$ cat src/rtl/uart_rx_ext_if.sv
// FIFO-side bundle of the UART receiver: multi-word head view, pop request and sticky flags.
interface uart_rx_ext_if #(
    parameter int unsigned N         = 4,
    parameter int unsigned DATA_BITS = 8
);
    localparam int unsigned PW = $clog2(N + 1);

    logic [N-1:0][DATA_BITS-1:0] data;
    logic [PW-1:0]               pop;
    logic [PW-1:0]               can_pop;
    logic                        frame_err;
    logic                        parity_err;
    logic                        overrun;
    logic                        err_clr;

    modport slave (
        output data, can_pop, frame_err, parity_err, overrun,
        input  pop, err_clr
    );

    modport master (
        input  data, can_pop, frame_err, parity_err, overrun,
        output pop, err_clr
    );
endinterface

$ cat src/rtl/uart_rx_ext.sv
// UART receiver with oversampled majority-vote bit timing, configurable frame format,
// sticky error flags and a circular FIFO that can release up to N words per clock.
module uart_rx_ext #(
    parameter int unsigned CLK_FREQ   = 50_000_000,
    parameter int unsigned BAUDRATE   = 115200,
    parameter int unsigned OVERSAMPLE = 16,
    parameter int unsigned DATA_BITS  = 8,
    parameter int unsigned PARITY     = 0,
    parameter int unsigned STOP_BITS  = 1,
    parameter int unsigned DEPTH      = 4,
    parameter int unsigned N          = 4
) (
    input  logic         clk,
    input  logic         rstn,
    input  logic         rx,
    uart_rx_ext_if.slave bus
);
    localparam int unsigned SAMP = BAUDRATE * OVERSAMPLE;
    localparam int unsigned DIV  = (CLK_FREQ + SAMP / 2) / SAMP;
    localparam int unsigned DW   = (DIV > 1) ? $clog2(DIV) : 1;
    localparam int unsigned PHW  = $clog2(OVERSAMPLE);
    localparam int unsigned AW   = (DEPTH > 1) ? $clog2(DEPTH) : 1;
    localparam int unsigned CW   = AW + 1;
    localparam int unsigned PW   = $clog2(N + 1);

    localparam logic [DW-1:0]  DivLast  = DW'(DIV - 1);
    localparam logic [PHW-1:0] PhS0     = PHW'(OVERSAMPLE / 2 - 1);
    localparam logic [PHW-1:0] PhS1     = PHW'(OVERSAMPLE / 2);
    localparam logic [PHW-1:0] PhS2     = PHW'(OVERSAMPLE / 2 + 1);
    localparam logic [PHW-1:0] PhLast   = PHW'(OVERSAMPLE - 1);
    localparam logic [3:0]     LastData = 4'(DATA_BITS - 1);
    localparam logic [3:0]     LastStop = 4'(STOP_BITS - 1);
    localparam logic [CW-1:0]  NCnt     = CW'(N);
    localparam logic [CW-1:0]  DepthCnt = CW'(DEPTH);

    typedef enum logic [2:0] {StIdle, StStart, StData, StParity, StStop} state_e;

    logic [1:0]           sync_q;
    logic                 rx_prev_q, rx_s, fall;
    logic [DW-1:0]        div_q;
    logic                 tick, vote, vote_now, bit_end, par_exp;
    state_e               state_q, state_d;
    logic [PHW-1:0]       phase_q, phase_d;
    logic [3:0]           bit_q, bit_d;
    logic [1:0]           samp_q, samp_d;
    logic [DATA_BITS-1:0] shift_q, shift_d, word_q, word_d;
    logic                 bad_q, bad_d, push_q, push_d, perr_set, ferr_set;
    logic                 perr_q, ferr_q, ovr_q;

    logic [DATA_BITS-1:0]        mem_q [DEPTH];
    logic [AW-1:0]               rd_ptr_q, wr_ptr_q;
    logic [CW-1:0]               count_q;
    logic [PW-1:0]               can_pop, pop_eff;
    logic                        push_ok, push_acc;
    logic [N-1:0][DATA_BITS-1:0] head;

    assign rx_s     = sync_q[1];
    assign fall     = rx_prev_q & ~rx_s;
    assign tick     = (div_q == DivLast);
    assign vote     = (samp_q[0] & samp_q[1]) | (samp_q[0] & rx_s) | (samp_q[1] & rx_s);
    assign vote_now = tick && (phase_q == PhS2);
    assign bit_end  = tick && (phase_q == PhLast);
    assign par_exp  = (PARITY == 1) ? ~^shift_q : ^shift_q;

    always_ff @(posedge clk or negedge rstn) begin
        if (!rstn) begin
            sync_q    <= 2'b11;
            rx_prev_q <= 1'b1;
            div_q     <= '0;
            state_q   <= StIdle;
            phase_q   <= '0;
            bit_q     <= '0;
            samp_q    <= '0;
            shift_q   <= '0;
            word_q    <= '0;
            bad_q     <= 1'b0;
            push_q    <= 1'b0;
        end else begin
            sync_q    <= {sync_q[0], rx};
            rx_prev_q <= rx_s;
            div_q     <= tick ? '0 : div_q + 1'b1;
            state_q   <= state_d;
            phase_q   <= phase_d;
            bit_q     <= bit_d;
            samp_q    <= samp_d;
            shift_q   <= shift_d;
            word_q    <= word_d;
            bad_q     <= bad_d;
            push_q    <= push_d;
        end
    end

    always_comb begin
        state_d  = state_q;
        phase_d  = phase_q;
        bit_d    = bit_q;
        samp_d   = samp_q;
        shift_d  = shift_q;
        word_d   = word_q;
        bad_d    = bad_q;
        push_d   = 1'b0;
        perr_set = 1'b0;
        ferr_set = 1'b0;
        if (state_q != StIdle && tick) begin
            phase_d = bit_end ? '0 : phase_q + 1'b1;
            if (phase_q == PhS0) samp_d[0] = rx_s;
            if (phase_q == PhS1) samp_d[1] = rx_s;
        end
        unique case (state_q)
            StIdle: begin
                if (fall) begin
                    state_d = StStart;
                    phase_d = '0;
                    bit_d   = '0;
                    bad_d   = 1'b0;
                end
            end
            StStart: begin
                if (vote_now && vote) state_d = StIdle;
                if (bit_end) state_d = StData;
            end
            StData: begin
                if (vote_now) shift_d = {vote, shift_q[DATA_BITS-1:1]};
                if (bit_end) begin
                    bit_d = bit_q + 1'b1;
                    if (bit_q == LastData) begin
                        bit_d   = '0;
                        state_d = (PARITY == 0) ? StStop : StParity;
                    end
                end
            end
            StParity: begin
                if (vote_now && (vote != par_exp)) begin
                    perr_set = 1'b1;
                    bad_d    = 1'b1;
                end
                if (bit_end) state_d = StStop;
            end
            StStop: begin
                if (vote_now) begin
                    if (!vote) begin
                        ferr_set = 1'b1;
                        bad_d    = 1'b1;
                    end
                    // Frame ends at the last stop vote so a following start edge is not missed.
                    if (bit_q == LastStop) begin
                        state_d = StIdle;
                        push_d  = ~bad_q & vote;
                        word_d  = shift_q;
                    end
                end
                if (bit_end) bit_d = bit_q + 1'b1;
            end
            default: state_d = StIdle;
        endcase
    end

    assign can_pop  = (count_q > NCnt) ? PW'(N) : PW'(count_q);
    assign pop_eff  = (bus.pop > can_pop) ? can_pop : bus.pop;
    assign push_ok  = (count_q - CW'(pop_eff)) < DepthCnt;
    assign push_acc = push_q & push_ok;

    always_ff @(posedge clk or negedge rstn) begin
        if (!rstn) begin
            rd_ptr_q <= '0;
            wr_ptr_q <= '0;
            count_q  <= '0;
            perr_q   <= 1'b0;
            ferr_q   <= 1'b0;
            ovr_q    <= 1'b0;
        end else begin
            rd_ptr_q <= rd_ptr_q + AW'(pop_eff);
            wr_ptr_q <= wr_ptr_q + AW'(push_acc);
            count_q  <= count_q - CW'(pop_eff) + CW'(push_acc);
            perr_q   <= perr_set | (perr_q & ~bus.err_clr);
            ferr_q   <= ferr_set | (ferr_q & ~bus.err_clr);
            ovr_q    <= (push_q & ~push_ok) | (ovr_q & ~bus.err_clr);
        end
    end

    always_ff @(posedge clk) begin
        if (push_acc) mem_q[wr_ptr_q] <= word_q;
    end

    always_comb begin
        head = '0;
        for (int i = 0; i < N; i++) begin
            if (PW'(i) < can_pop) head[i] = mem_q[rd_ptr_q + AW'(i)];
        end
    end

    assign bus.data       = head;
    assign bus.can_pop    = can_pop;
    assign bus.frame_err  = ferr_q;
    assign bus.parity_err = perr_q;
    assign bus.overrun    = ovr_q;
endmodule
$ cat src/flat_wrapper.sv
// flat-port wrapper written by rule: the top's interface ports become plain ports
module uart_rx_ext_flat 
#(
    parameter int unsigned CLK_FREQ   = 50_000_000,
    parameter int unsigned BAUDRATE   = 115200,
    parameter int unsigned OVERSAMPLE = 16,
    parameter int unsigned DATA_BITS  = 8,
    parameter int unsigned PARITY     = 0,
    parameter int unsigned STOP_BITS  = 1,
    parameter int unsigned DEPTH      = 4,
    parameter int unsigned N          = 4
)
  (clk, rstn, rx, bus_data, bus_can_pop, bus_frame_err, bus_parity_err, bus_overrun, bus_pop, bus_err_clr);
  uart_rx_ext_if #(.N(N), .DATA_BITS(DATA_BITS)) bus_i ();
  input  logic clk;
  input  logic rstn;
  input  logic rx;
  output wire logic [$bits(bus_i.data)-1:0] bus_data;
  output wire logic [$bits(bus_i.can_pop)-1:0] bus_can_pop;
  output wire logic [$bits(bus_i.frame_err)-1:0] bus_frame_err;
  output wire logic [$bits(bus_i.parity_err)-1:0] bus_parity_err;
  output wire logic [$bits(bus_i.overrun)-1:0] bus_overrun;
  input wire logic [$bits(bus_i.pop)-1:0] bus_pop;
  input wire logic [$bits(bus_i.err_clr)-1:0] bus_err_clr;
  assign bus_data = bus_i.data;
  assign bus_can_pop = bus_i.can_pop;
  assign bus_frame_err = bus_i.frame_err;
  assign bus_parity_err = bus_i.parity_err;
  assign bus_overrun = bus_i.overrun;
  assign bus_i.pop = bus_pop;
  assign bus_i.err_clr = bus_err_clr;
  uart_rx_ext #(.CLK_FREQ(CLK_FREQ), .BAUDRATE(BAUDRATE), .OVERSAMPLE(OVERSAMPLE), .DATA_BITS(DATA_BITS), .PARITY(PARITY), .STOP_BITS(STOP_BITS), .DEPTH(DEPTH), .N(N)) u_core (.clk(clk), .rstn(rstn), .rx(rx), .bus(bus_i));
endmodule
$ cat config.mk
export PLATFORM = asap7
export DESIGN_NAME = uart_rx_ext_flat
export DESIGN_NICKNAME = d
export VERILOG_FILES = /design/src/rtl/uart_rx_ext_if.sv /design/src/rtl/uart_rx_ext.sv /design/src/flat_wrapper.sv
export SDC_FILE = /design/constraint.sdc
export NUM_CORES = 1
export LEC_CHECK = 0
export ABC_AREA = 1
export BUFFER_PORTS_ARGS = -buffer_cell BUFx2_ASAP7_75t_R
export CAP_MARGIN = 0
export CORE_UTILIZATION = 40
export CORNER = TC
export CTS_BUF_LIST = BUFx4_ASAP7_75t_R BUFx8_ASAP7_75t_R BUFx16f_ASAP7_75t_R
export DETAILED_ROUTE_END_ITERATION = 10
export SETUP_SLACK_MARGIN = 10.0
export SLEW_MARGIN = 20
export SYNTH_ARGS = -nofsm -noshare
export SYNTH_HDL_FRONTEND = slang
export SYNTH_SLANG_ARGS = --single-unit
export TNS_END_PERCENT = 100
$ cat constraint.sdc
# times in ps, capacitances in fF
create_clock -name clk -period 395 [get_ports clk]
set_clock_uncertainty 20 [all_clocks]
set_input_delay 19.75 -clock clk [delete_from_list [all_inputs] [get_ports clk]]
set_output_delay 19.75 -clock clk [all_outputs]
set_load 1 [all_outputs]
==> results of run 1 <==
## worst max-delay path, cell delays in order, from the launching register on
cell and delay [ps]:
DFFASRHQNx1 75, BUFx3 32, NAND2x2 12, OAI21x1 16, OAI21x1 28, NAND3x1 17
INVx1 16, FAx1 22, AND2x2 31, NOR2x2 15, AND2x4 30, NAND2x2 23
NAND2x1 23, OA21x2 24
## final timing paths
check | from | endpoint | slack [ps] | cells past startpoint
setup / recovery | u_core.count_q[2] | u_core.mem_q[3][6] | -6 | 13
hold / removal | rstn | u_core.word_q[2] | 10 | 6
setup reg to reg | u_core.count_q[2] | u_core.mem_q[3][6] | -6 | 13
hold reg to reg | u_core.sync_q[0] | u_core.sync_q[1] | 22 | 1
max in group asynchronous | rstn | u_core.word_q[7] | 262 | 6
min in group clk | bus_pop[2] | u_core.bus.overrun | 10 | 5
## power groups by stage
| stage | clock (mW) | sequential (mW) | combinational [mW] |
|---|---|---|---|
| floorplan | 0 | 0.231 | 0.404 |
| global placement | 0 | 0.230 | 0.493 |
| detailed placement | 0 | 0.230 | 0.500 |
| CTS | 0.172 | 0.223 | 0.512 |
| global route | 0.178 | 0.224 | 0.542 |
| finish | 0.169 | 0.223 | 0.513 |
## state kept, by name, summed over array words and instances (netlist names)
name and cells:
u_core.bus.parity_err 1, u_core.phase_q 4, u_core.rx_prev_q 1, u_core.div_q 5, u_core.push_q 1, u_core.state_q 3, u_core.bus.frame_err 1, u_core.word_q 8
u_core.samp_q 2, u_core.count_q 3, u_core.wr_ptr_q 2, u_core.bit_q 4, u_core.shift_q 8, u_core.bad_q 1, u_core.mem_q 32, u_core.sync_q 2
u_core.rd_ptr_q 2, u_core.bus.overrun 1
## synthesized netlist by cell type, drive strengths merged, types with 2 or more instances
cell type	instances
AO21	70
XNOR2	4
NAND2	43
DFFHQN	32
AO32	2
OA211	6
AND2	18
INV	67
NOR2	84
DFFASRHQN	49
AND3	24
OA21	68
AND4	2
NAND3	5
OAI21	17
BUF	26
AOI21	19
OR3	2
XOR2	11
## logic make-up (layout without fill, tap and decap cells)
| group | Yosys count | after routing | synth area share (%) |
|---|---|---|---|
| and+or+nand+nor | 180 | 182 | 23.88 |
| AOI/OAI and AO/OA | 182 | 182 | 25.65 |
| adders and majority gates | 1 | 1 | 0.2878 |
| DFF | 81 | 81 | 39.34 |
| other | 1 | 49 | 0.06166 |
| xor gates and xnor gates | 15 | 15 | 3.412 |
| buffers and inverters | 93 | 173 | 7.359 |
## stage by stage
step                hold slack (ps)  total power, mW  instances  setup TNS [ps]  cell area (um2)
finish                        9.538           0.9047        781          -10.10            83.32
global route                  7.773           0.9439        781          -282.3            83.32
CTS                           6.163           0.9065        779          -14.27            83.08
detailed placement            5.279           0.7301        735          -114.0            78.80
global placement              5.222           0.7236        735          -12.49            78.80
floorplan                    -26.92           0.6352        601          -469.2            73.88
## area by class of cell
type / count / area, um2
Fill cell: 927 / 92.42
Tie cell: 49 / 2.143
Multi-Input combinational cell: 380 / 38.36
Inverter: 67 / 3.033
Timing Repair Buffer: 90 / 7.086
Clock inverter: 5 / 0.3791
Clock buffer: 11 / 1.560
Sequential cell: 81 / 27.91
Tap cell: 98 / 2.858
## repair_timing
action                     CTS  global route
pin swaps                    8             2
setup endpoints to repair   44            36
gates cloned                 3             0
hold endpoints to repair    53             0
gates resized for setup      5             2
hold buffers                18             0
setup buffers                7             2
## layer usage
layer  vias up  wire (um)  GRT usage [%]
M7           -          0              0
M4          29         74          1.591
M6           0          0              0
M1        1997          -              -
M2        2744        512          15.11
M3         148        660          14.58
M5           0         27          1.957
==> out/results.ini, run 1 <==
[outcome]
outcome = complete, but fails checks
violations = negative setup slack

[sta]
fmax_mhz = 2497
worstMarginPinSlew_ps = 194.7
fin_crit_sh_pct = 101.4
finalHoldViolCount = 0
finalSetupViolations = 3
drv_slew = 0
relSlewSlack_pct = 39.17
setup_ws_ps = -5.500
rsz0062_at_grt = true
finalCriticalPeriod_ps = 400.5

[die]
die_area_um2 = 234.6
die_h_um = 15.32
core_um2 = 175.7
start_util_pct = 40.36
ioPinCount = 45
die_width_um = 15.32
rows = 49

[min_path]
hold_class = in2async

[yosys]
yosys_warnings = 1
yosys.area.top_type = DFFASRHQNx1
synth-seq-area-share_pct = 39.34
synthTopCellsByArea = DFFASRHQNx1 26%, DFFHQNx1 13%, NOR2x1 10%, OA21x2 9.8%, AO21x1 8.6%
synth_ff_type = DFFASRHQNx1
netlist.area_leader.share_pct = 26.19
syn_inst = 553
synth_area_um2 = 70.93
synth-seq-cells = 81
ys_async_sr_fraction_pct = 60.49
syn_area_per_cell_um2 = 0.1283
yosysUniqueCellTypes = 33

[clock_tree]
clk_latency_ps = 65
cts.sinks = 81
cts_tree = done
htree_levels = 3
numCtsBuffers = 9
clk_pin_slew_ps = 27
cts.path.max_buffers = 2
root_buffer = BUFx4

[global_route]
grt_pass1_vias = 4552
grt.overflow.total = 0
grt_max_degree = 45
grtUsageTotal_pct = 6.846
grt_pass1_wl_um = 2091

[power]
p_int_mw = 0.5360
power_frac_comb_pct = 56.7
seq_power_share_pct = 24.6
swShare_pct = 40.74
power_density_nw_per_um2 = 10860
max-vdd-ir-drop_mv = 3.155
leakage_nw = 70.90
p_sw_mw = 0.3686
pwr-share-clk_pct = 18.7

[detailed_routing]
firstDrtPassIters = 3
ant_nets = 0
drt_iter0_markers = 75
wirelength_um = 1274
routed-via-count = 4918
via_per_inst = 6.297
drc = 0
wl_per_cell_um = 1.631

[layout]
nets = 686
layout-drive-gt1-share_pct = 34.70
final_util_pct = 47.41
antenna_cells = 0
layout_commonest_cell = NOR2x1
area_delta_synth_final_pct = 17.47
layout_common_cells = 78 x NOR2x1, 70 x AO21x1, 68 x OA21x2

[placement]
io_buffers = 44
routabilityCongestion = 0.5449
pre_cts_ws_ps = -11.07
dp_hpwl_um = 949

[worst_setup_path]
cp-start-kind = flip-flop
end_kind = flip-flop
cp.arrival_ps = 433
worstPathMaxFanout = 8
path_class = reg2reg
critPathRequiredTime_ps = 427

[job]
cap_violations = 0

Power figures use the tool's default switching activity.
==> inputs of run 2 (changes only) <==
ABC_AREA = unset   (was 1)
==> run 2 against run 1 <==
The run now ends clean; sequential share of layout area increased by 0.47 points; synthesized cell count decreased by 1.1%; worst hold slack got worse by 1.8 ps; power decreased by 8.4%; utilization decreased by 0.84 points; critical path depth decreased by 4; design area decreased by 1.4%; flip-flop and latch count unchanged; critical endpoint is now u_core.mem_q[1][7]; largest power group unchanged.
==> out/results.ini, run 2 <==
[outcome]
outcome = complete, no violations  ; was complete, but fails checks

[sta]
finalCriticalPeriod_ps = 373.9  ; was 400.5 ps
rsz0062_at_grt = false  ; was true
whs_ps = 7.692  ; was 9.538 ps
drv_slew = 0  ; unchanged
setup_ws_ps = 21.13  ; was -5.500 ps
worstMarginPinSlew_ps = 109.0  ; was 194.7 ps
finalHoldViolCount = 0  ; unchanged
relSlewSlack_pct = 65.95  ; was 39.17%
fin_crit_sh_pct = 94.65  ; was 101.4%
finalSetupViolations = 0  ; was 3
tns_ps = 0  ; was -10.10 ps
fmax_mhz = 2675  ; was 2497 MHz

[layout]
ff_latch_area_um2 = 27.91  ; unchanged
layout_common_cells = 59 x BUFx2, 57 x AND2x2, 52 x INVx1  ; was 78 x NOR2x1, 70 x AO21x1, 68 x OA21x2
area_delta_synth_final_pct = 14.74  ; was 17.47%
largest_register_ffs = 32  ; unchanged
layout-drive-gt1-share_pct = 40.91  ; was 34.70%
antenna_cells = 0  ; unchanged
multi_input_area_um2 = 39.15  ; was 38.36 um2
final_area_um2 = 82.17  ; was 83.32 um2
layout_commonest_cell = BUFx2  ; was NOR2x1
largest-register = u_core.mem_q  ; unchanged
largest_registers = u_core.mem_q x32, u_core.shift_q x8, u_core.word_q x8  ; unchanged
fillers = 913  ; was 927
nets = 664  ; was 686

[detailed_routing]
drt_iter0_markers = 145  ; was 75
wl_per_cell_um = 1.701  ; was 1.631 um
via_per_inst = 6.484  ; was 6.297
firstDrtPassIters = 3  ; unchanged
drc = 0  ; unchanged
routed-via-count = 4915  ; was 4918
wirelength_um = 1289  ; was 1274 um
ant_nets = 0  ; unchanged

[yosys]
synth-seq-cells = 81  ; unchanged
yosys_warnings = 1  ; unchanged
yosys.area.top_type = DFFASRHQNx1  ; unchanged
synth_area_um2 = 71.62  ; was 70.93 um2
synth_common_cells = 57 x AND2x2, 54 x INVx1, 49 x DFFASRHQNx1, 49 x OA21x2  ; was 82 x NOR2x1, 70 x AO21x1, 68 x OA21x2, 64 x INVx1, 49 x DFFASRHQNx1
yosysUniqueCellTypes = 37  ; was 33
netlist.area_leader.share_pct = 25.94  ; was 26.19%
syn_area_per_cell_um2 = 0.1309  ; was 0.1283 um2
synthTopCellsByArea = DFFASRHQNx1 26%, DFFHQNx1 13%, OA21x2 7.0%, AND2x2 7.0%, AOI21x1 6.4%  ; was DFFASRHQNx1 26%, DFFHQNx1 13%, NOR2x1 10%, OA21x2 9.8%, AO21x1 8.6%
syn_inst = 547  ; was 553
synth-seq-area-share_pct = 38.97  ; was 39.34%
synth_ff_type = DFFASRHQNx1  ; unchanged
ys_async_sr_fraction_pct = 60.49  ; unchanged
yosys.cell_count.top_type = AND2x2  ; was NOR2x1

[global_route]
grt.overflow.total = 0  ; unchanged
grtUsageTotal_pct = 7.029  ; was 6.846%
grt_pass1_wl_um = 2148  ; was 2091 um
grt_pass1_vias = 4710  ; was 4552
grt_max_degree = 31  ; was 45

[clock_tree]
cts.sinks = 81  ; unchanged
htree_levels = 3  ; unchanged
clk_latency_ps = 65  ; about the same
cts.path.max_buffers = 2  ; unchanged
root_buffer = BUFx4  ; unchanged
clk_pin_slew_ps = 26  ; was 27 ps
numCtsBuffers = 9  ; unchanged
cts_tree = done  ; unchanged

[placement]
dp_hpwl_um = 1029  ; was 949 um
io_buffers = 44  ; unchanged
placed_area_um2 = 79.08  ; was 78.80 um2
pre_cts_ws_ps = 10.26  ; was -11.07 ps
routabilityCongestion = 0.5497  ; was 0.5449

[job]
cap_violations = 0  ; unchanged

[worst_setup_path]
end_kind = flip-flop  ; unchanged
cp-endpoint = u_core.mem_q[1][7]  ; was u_core.mem_q[3][6]
worstPathMaxFanout = 10  ; was 8
r2r_cells = 9  ; was 13
r2r_slack_ps = 21  ; was -6 ps
critPathRequiredTime_ps = 426  ; was 427 ps
r2r_start = u_core.count_q[2]  ; unchanged
path_class = reg2reg  ; unchanged
startpoint = u_core.count_q[2]  ; unchanged
cp-start-kind = flip-flop  ; unchanged
worstReg2RegEnd = u_core.mem_q[1][7]  ; was u_core.mem_q[3][6]
cp.arrival_ps = 405  ; was 433 ps

[min_path]
hold_class = in2async  ; unchanged

[power]
max-vdd-ir-drop_mv = 3.868  ; was 3.155 mV
power_density_nw_per_um2 = 10080  ; was 10860 nW/um2
leakage_nw = 71.64  ; was 70.90 nW

[die]
die_h_um = 15.38  ; was 15.32 um
core_um2 = 176.5  ; was 175.7 um2
start_util_pct = 40.58  ; was 40.36%
die_width_um = 15.38  ; was 15.32 um
die_area_um2 = 236.5  ; was 234.6 um2
rows = 49  ; unchanged
ioPinCount = 45  ; unchanged

-- run 2: cell types whose count changed after synthesis, sizes merged, moves of 4 or more --
| cell | change |
|---|---|
| NAND2 | -4 |
| AND2 | +39 |
| OA211 | +30 |
| AO21 | -39 |
| XOR2 | -6 |
| NOR2 | -44 |
| BUF | +4 |
| OA21 | -19 |
| OR3 | +6 |
| XNOR2 | +11 |
| AOI21 | +20 |
| OR4 | +8 |
| OAI21 | -9 |
| INV | -12 |
-- run 2: routing by layer --
metal / GRT usage (%) / routed length, um
M3: 15.11 / 669
M2: 15.06 / 509
M6: 0 / 0
M4: 1.448 / 74
M5: 2.409 / 35
M7: 0 / 0
-- run 2: how the worst min path moves through the flow --
stage	from	endpoint	depth (start not counted)	slack [ps]
floorplan	rstn	u_core.rx_prev_q	0	-27
global placement	rx	u_core.sync_q[0]	1	5
detailed placement	rx	u_core.sync_q[0]	1	6
CTS	bus_err_clr	u_core.bus.parity_err	6	4
global route	bus_pop[1]	u_core.rd_ptr_q[0]	5	4
finish	rstn	u_core.div_q[2]	5	8
-- run 2: layout make-up --
type / count / area share, %
inverter: 55 / 2.981
clock buffer: 11 / 1.455
multi-input combinational: 380 / 47.64
timing repair buffer: 80 / 7.541
tap: 98 / 3.478
sequential: 81 / 33.96
tie: 49 / 2.608
clock inverter: 4 / 0.3371
-- run 2: per-stage QoR --
stage / util [%] / power (mW) / instances
floorplan: - / 0.6151 / 595
global placement: 44.82 / 0.6837 / 723
detailed placement: 44.82 / 0.6898 / 723
CTS: 46.37 / 0.8266 / 755
global route: 46.57 / 0.8680 / 758
finish: 46.57 / 0.8285 / 758
-- run 2: power breakdown --
group | switching, mW | internal [mW] | leakage, nW | total [mW]
combinational | 0.234 | 0.242 | 55.6 | 0.475
clock | 0.0806 | 0.0576 | 1.71 | 0.138
sequential | 0.0143 | 0.201 | 14.3 | 0.215
total | 0.328 | 0.500 | 71.6 | 0.829
-- run 2: cells by family after synthesis --
family | count (synthesis) | share of synthesized area (%)
compound gates | 170 | 25.69
flops | 81 | 38.97
other cells | 1 | 0.06107
fa+ha+maj | 2 | 0.4682
buf+inv | 85 | 6.576
xor+xnor | 20 | 4.520
simple gates | 188 | 23.72
-- run 2: what timing repair did --
item	4_1_cts	5_1_grt
gates resized for setup	0	2
hold buffers	15	0
setup buffers	2	3
endpoints found under the setup margin	1	38
endpoints found under the hold margin	26	0
-- run 2: critical path, cell delays in order, from the launching register on --
cell	delay (ps)
DFFASRHQNx1	68
BUFx3	27
NAND2x2	9
OA211x2	41
FAx1	22
AND3x2	42
NOR2x2	22
AND2x2	40
NAND2x2	33
OA21x2	32
==> inputs of run 3 (changes only) <==
CELL_PAD_IN_SITES_DETAIL_PLACEMENT = 1   (was unset)
CELL_PAD_IN_SITES_GLOBAL_PLACEMENT = 2   (was unset)
CORE_UTILIZATION = 36   (was 40)
PLACE_DENSITY_LB_ADDON = 0.1   (was unset)
SLEW_MARGIN = unset   (was 20)
==> run 3 against run 2 <==
Register-to-register slack gained 2 ps; utilization shrank 3.9 points; power about the same; maximum frequency increased by 0.56%; via count about the same; largest cell class unchanged; highest routed layer unchanged; sequential share of layout area is 0.11 points lower; clock power about the same; routed wire length rose by 13%; critical path depth is 1 higher; worst hold slack got worse by 1.6 ps; clock-buffer cell count increased by 1.
==> out/results.ini, run 3 (same netlist as run 2, synthesis figures left out) <==
[global_route]
grt_max_degree = 65  ; was 31
grtUsagem3_pct = 14.73  ; was 15.11%
grt_busiest_layer = M2  ; was M3
grt_pass1_vias = 4899  ; was 4710
grtUsageTotal_pct = 7.061  ; was 7.029%
use_m2_pct = 16.04  ; was 15.06%
grt_pass1_wl_um = 2398  ; was 2148 um
grt.overflow.total = 0  ; unchanged
gr-usage-m4_pct = 1.635  ; was 1.448%

[layout]
largest_registers = u_core.mem_q x32, u_core.shift_q x8, u_core.word_q x8  ; unchanged
area_delta_synth_final_pct = 15.13  ; was 14.74%
layout_commonest_cell = BUFx2  ; unchanged
instances_no_fill = 763  ; was 758
largest-register = u_core.mem_q  ; unchanged
largest_register_ffs = 32  ; unchanged
nets = 664  ; unchanged
layout_common_cells = 59 x BUFx2, 57 x INVx1, 55 x AND2x2  ; was 59 x BUFx2, 57 x AND2x2, 52 x INVx1
layout-drive-gt1-share_pct = 40.24  ; was 40.91%
fillers = 1244  ; was 913
antenna_cells = 0  ; unchanged

[outcome]
outcome = complete, no violations  ; unchanged

[die]
ioPinCount = 45  ; unchanged
start_util_pct = 37.04  ; was 40.58%
core_um2 = 193.3  ; was 176.5 um2
die_area_um2 = 259.3  ; was 236.5 um2
die_h_um = 16.10  ; was 15.38 um
die_width_um = 16.10  ; was 15.38 um
rows = 51  ; was 49

[detailed_routing]
wl_m3_um = 735  ; was 669 um
wl_per_cell_um = 1.907  ; was 1.701 um
routed-via-count = 4916  ; was 4915
wl_m4_um = 64  ; was 74 um
drc = 0  ; unchanged
via_per_inst = 6.443  ; was 6.484
drt_iter0_markers = 146  ; was 145
firstDrtPassIters = 3  ; unchanged
wirelength_um = 1455  ; was 1289 um
wl_m2_um = 627  ; was 509 um
ant_nets = 0  ; unchanged

[min_path]
hold_class = in2async  ; unchanged

[power]
leakage_nw = 72.29  ; was 71.64 nW
max-vdd-ir-drop_mv = 4.540  ; was 3.868 mV
power_density_nw_per_um2 = 10040  ; was 10080 nW/um2
p_total_mw = 0.8282  ; was 0.8285 mW

[clock_tree]
root_buffer = BUFx4  ; unchanged
clk_pin_slew_ps = 26  ; about the same
cts.path.max_buffers = 2  ; unchanged
clk_latency_ps = 65  ; about the same
cts_tree = done  ; unchanged
cts.sinks = 81  ; unchanged
htree_levels = 3  ; unchanged
numCtsBuffers = 9  ; unchanged

[placement]
placed_cells = 728  ; was 723
routabilityCongestion = 0.5634  ; was 0.5497
io_buffers = 44  ; unchanged
dp_hpwl_um = 1146  ; was 1029 um
pre_cts_ws_ps = 21.80  ; was 10.26 ps

[sta]
finalSetupViolations = 0  ; unchanged
finalCriticalPeriod_ps = 371.8  ; was 373.9 ps
finalHoldViolCount = 0  ; unchanged
tns_ps = 0  ; unchanged
fin_crit_sh_pct = 94.13  ; was 94.65%
worstMarginPinSlew_ps = 103.2  ; was 109.0 ps
fmax_mhz = 2690  ; was 2675 MHz
drv_slew = 0  ; unchanged
setup_ws_ps = 23.20  ; was 21.13 ps
relSlewSlack_pct = 67.76  ; was 65.95%
rsz0062_at_grt = false  ; unchanged

[worst_setup_path]
critPathRequiredTime_ps = 427  ; was 426 ps
end_kind = flip-flop  ; unchanged
worstPathMaxFanout = 16  ; was 10
cp.arrival_ps = 404  ; was 405 ps
cp-start-kind = flip-flop  ; unchanged
path_class = reg2reg  ; unchanged

[job]
cap_violations = 0  ; unchanged

==> run 3: changes by cell type in the layout (fill, tap and decap cells not counted), sizes merged <==
cell / before / now
BUF: 91 / 92
==> run 3: power by group <==
group / total [mW] / switching [mW] / internal (mW)
Sequential: 0.211 / 0.0105 / 0.201
Combinational: 0.480 / 0.241 / 0.239
Clock: 0.137 / 0.0800 / 0.0567
==> run 3: final timing paths <==
| kind | from | to | slack, ps | depth (start not counted) |
|---|---|---|---|---|
| max in group asynchronous | rstn | u_core.rx_prev_q | 299 | 5 |
| worst min register to register | u_core.sync_q[0] | u_core.sync_q[1] | 28 | 1 |
| worst max register to register | u_core.count_q[2] | u_core.mem_q[3][5] | 23 | 10 |
| worst min-delay path | rstn | u_core.div_q[3] | 6 | 5 |
| min in group clk | bus_err_clr | u_core.bus.parity_err | 8 | 6 |
| worst max-delay path | u_core.count_q[2] | u_core.mem_q[3][5] | 23 | 10 |
==> run 3: critical path, stage by stage, from the launching register on <==
cell and delay (ps):
DFFASRHQNx1 67, BUFx3 29, NAND2x2 10, OA211x2 44, FAx1 23, AND3x2 42
NOR2x2 21, AND3x1 21, BUFx3 32, NAND2x1 19, OA21x2 24
==> run 3: stage by stage <==
stage          hold WS [ps]  util (%)  cell area (um2)
2_1_floorplan        -26.92         -            74.24
4_1_cts               3.854     42.35            81.87
5_1_grt               3.939     42.65            82.45
3_3_place_gp          5.706     41.04            79.34
3_5_place_dp          5.594     41.04            79.34
6_report              6.104     42.65            82.45
==> run 3: layer usage <==
metal / vias to the layer above / share of wire, %
M6: 0 / 0
M4: 30 / 4.4
M3: 116 / 51
M7: - / 0
M5: 0 / 1.9
M2: 2764 / 43
M1: 2006 / -
==> run 3: timing repair <==
action,CTS,global route
hold buffers,15,0
endpoints found under the setup margin,0,13
resized for setup,0,4
setup buffers,0,4
hold endpoints to repair,23,0
==> run 3: area by class of cell <==
cell class	instances	area (um2)	area share, %
tap	102	2.974	3.607
tie	49	2.143	2.599
timing repair buffer	80	6.313	7.657
inverter	55	2.420	2.935
clock inverter	4	0.2041	0.2476
clock buffer	12	1.225	1.485
multi-input combinational	380	39.26	47.62
sequential	81	27.91	33.85
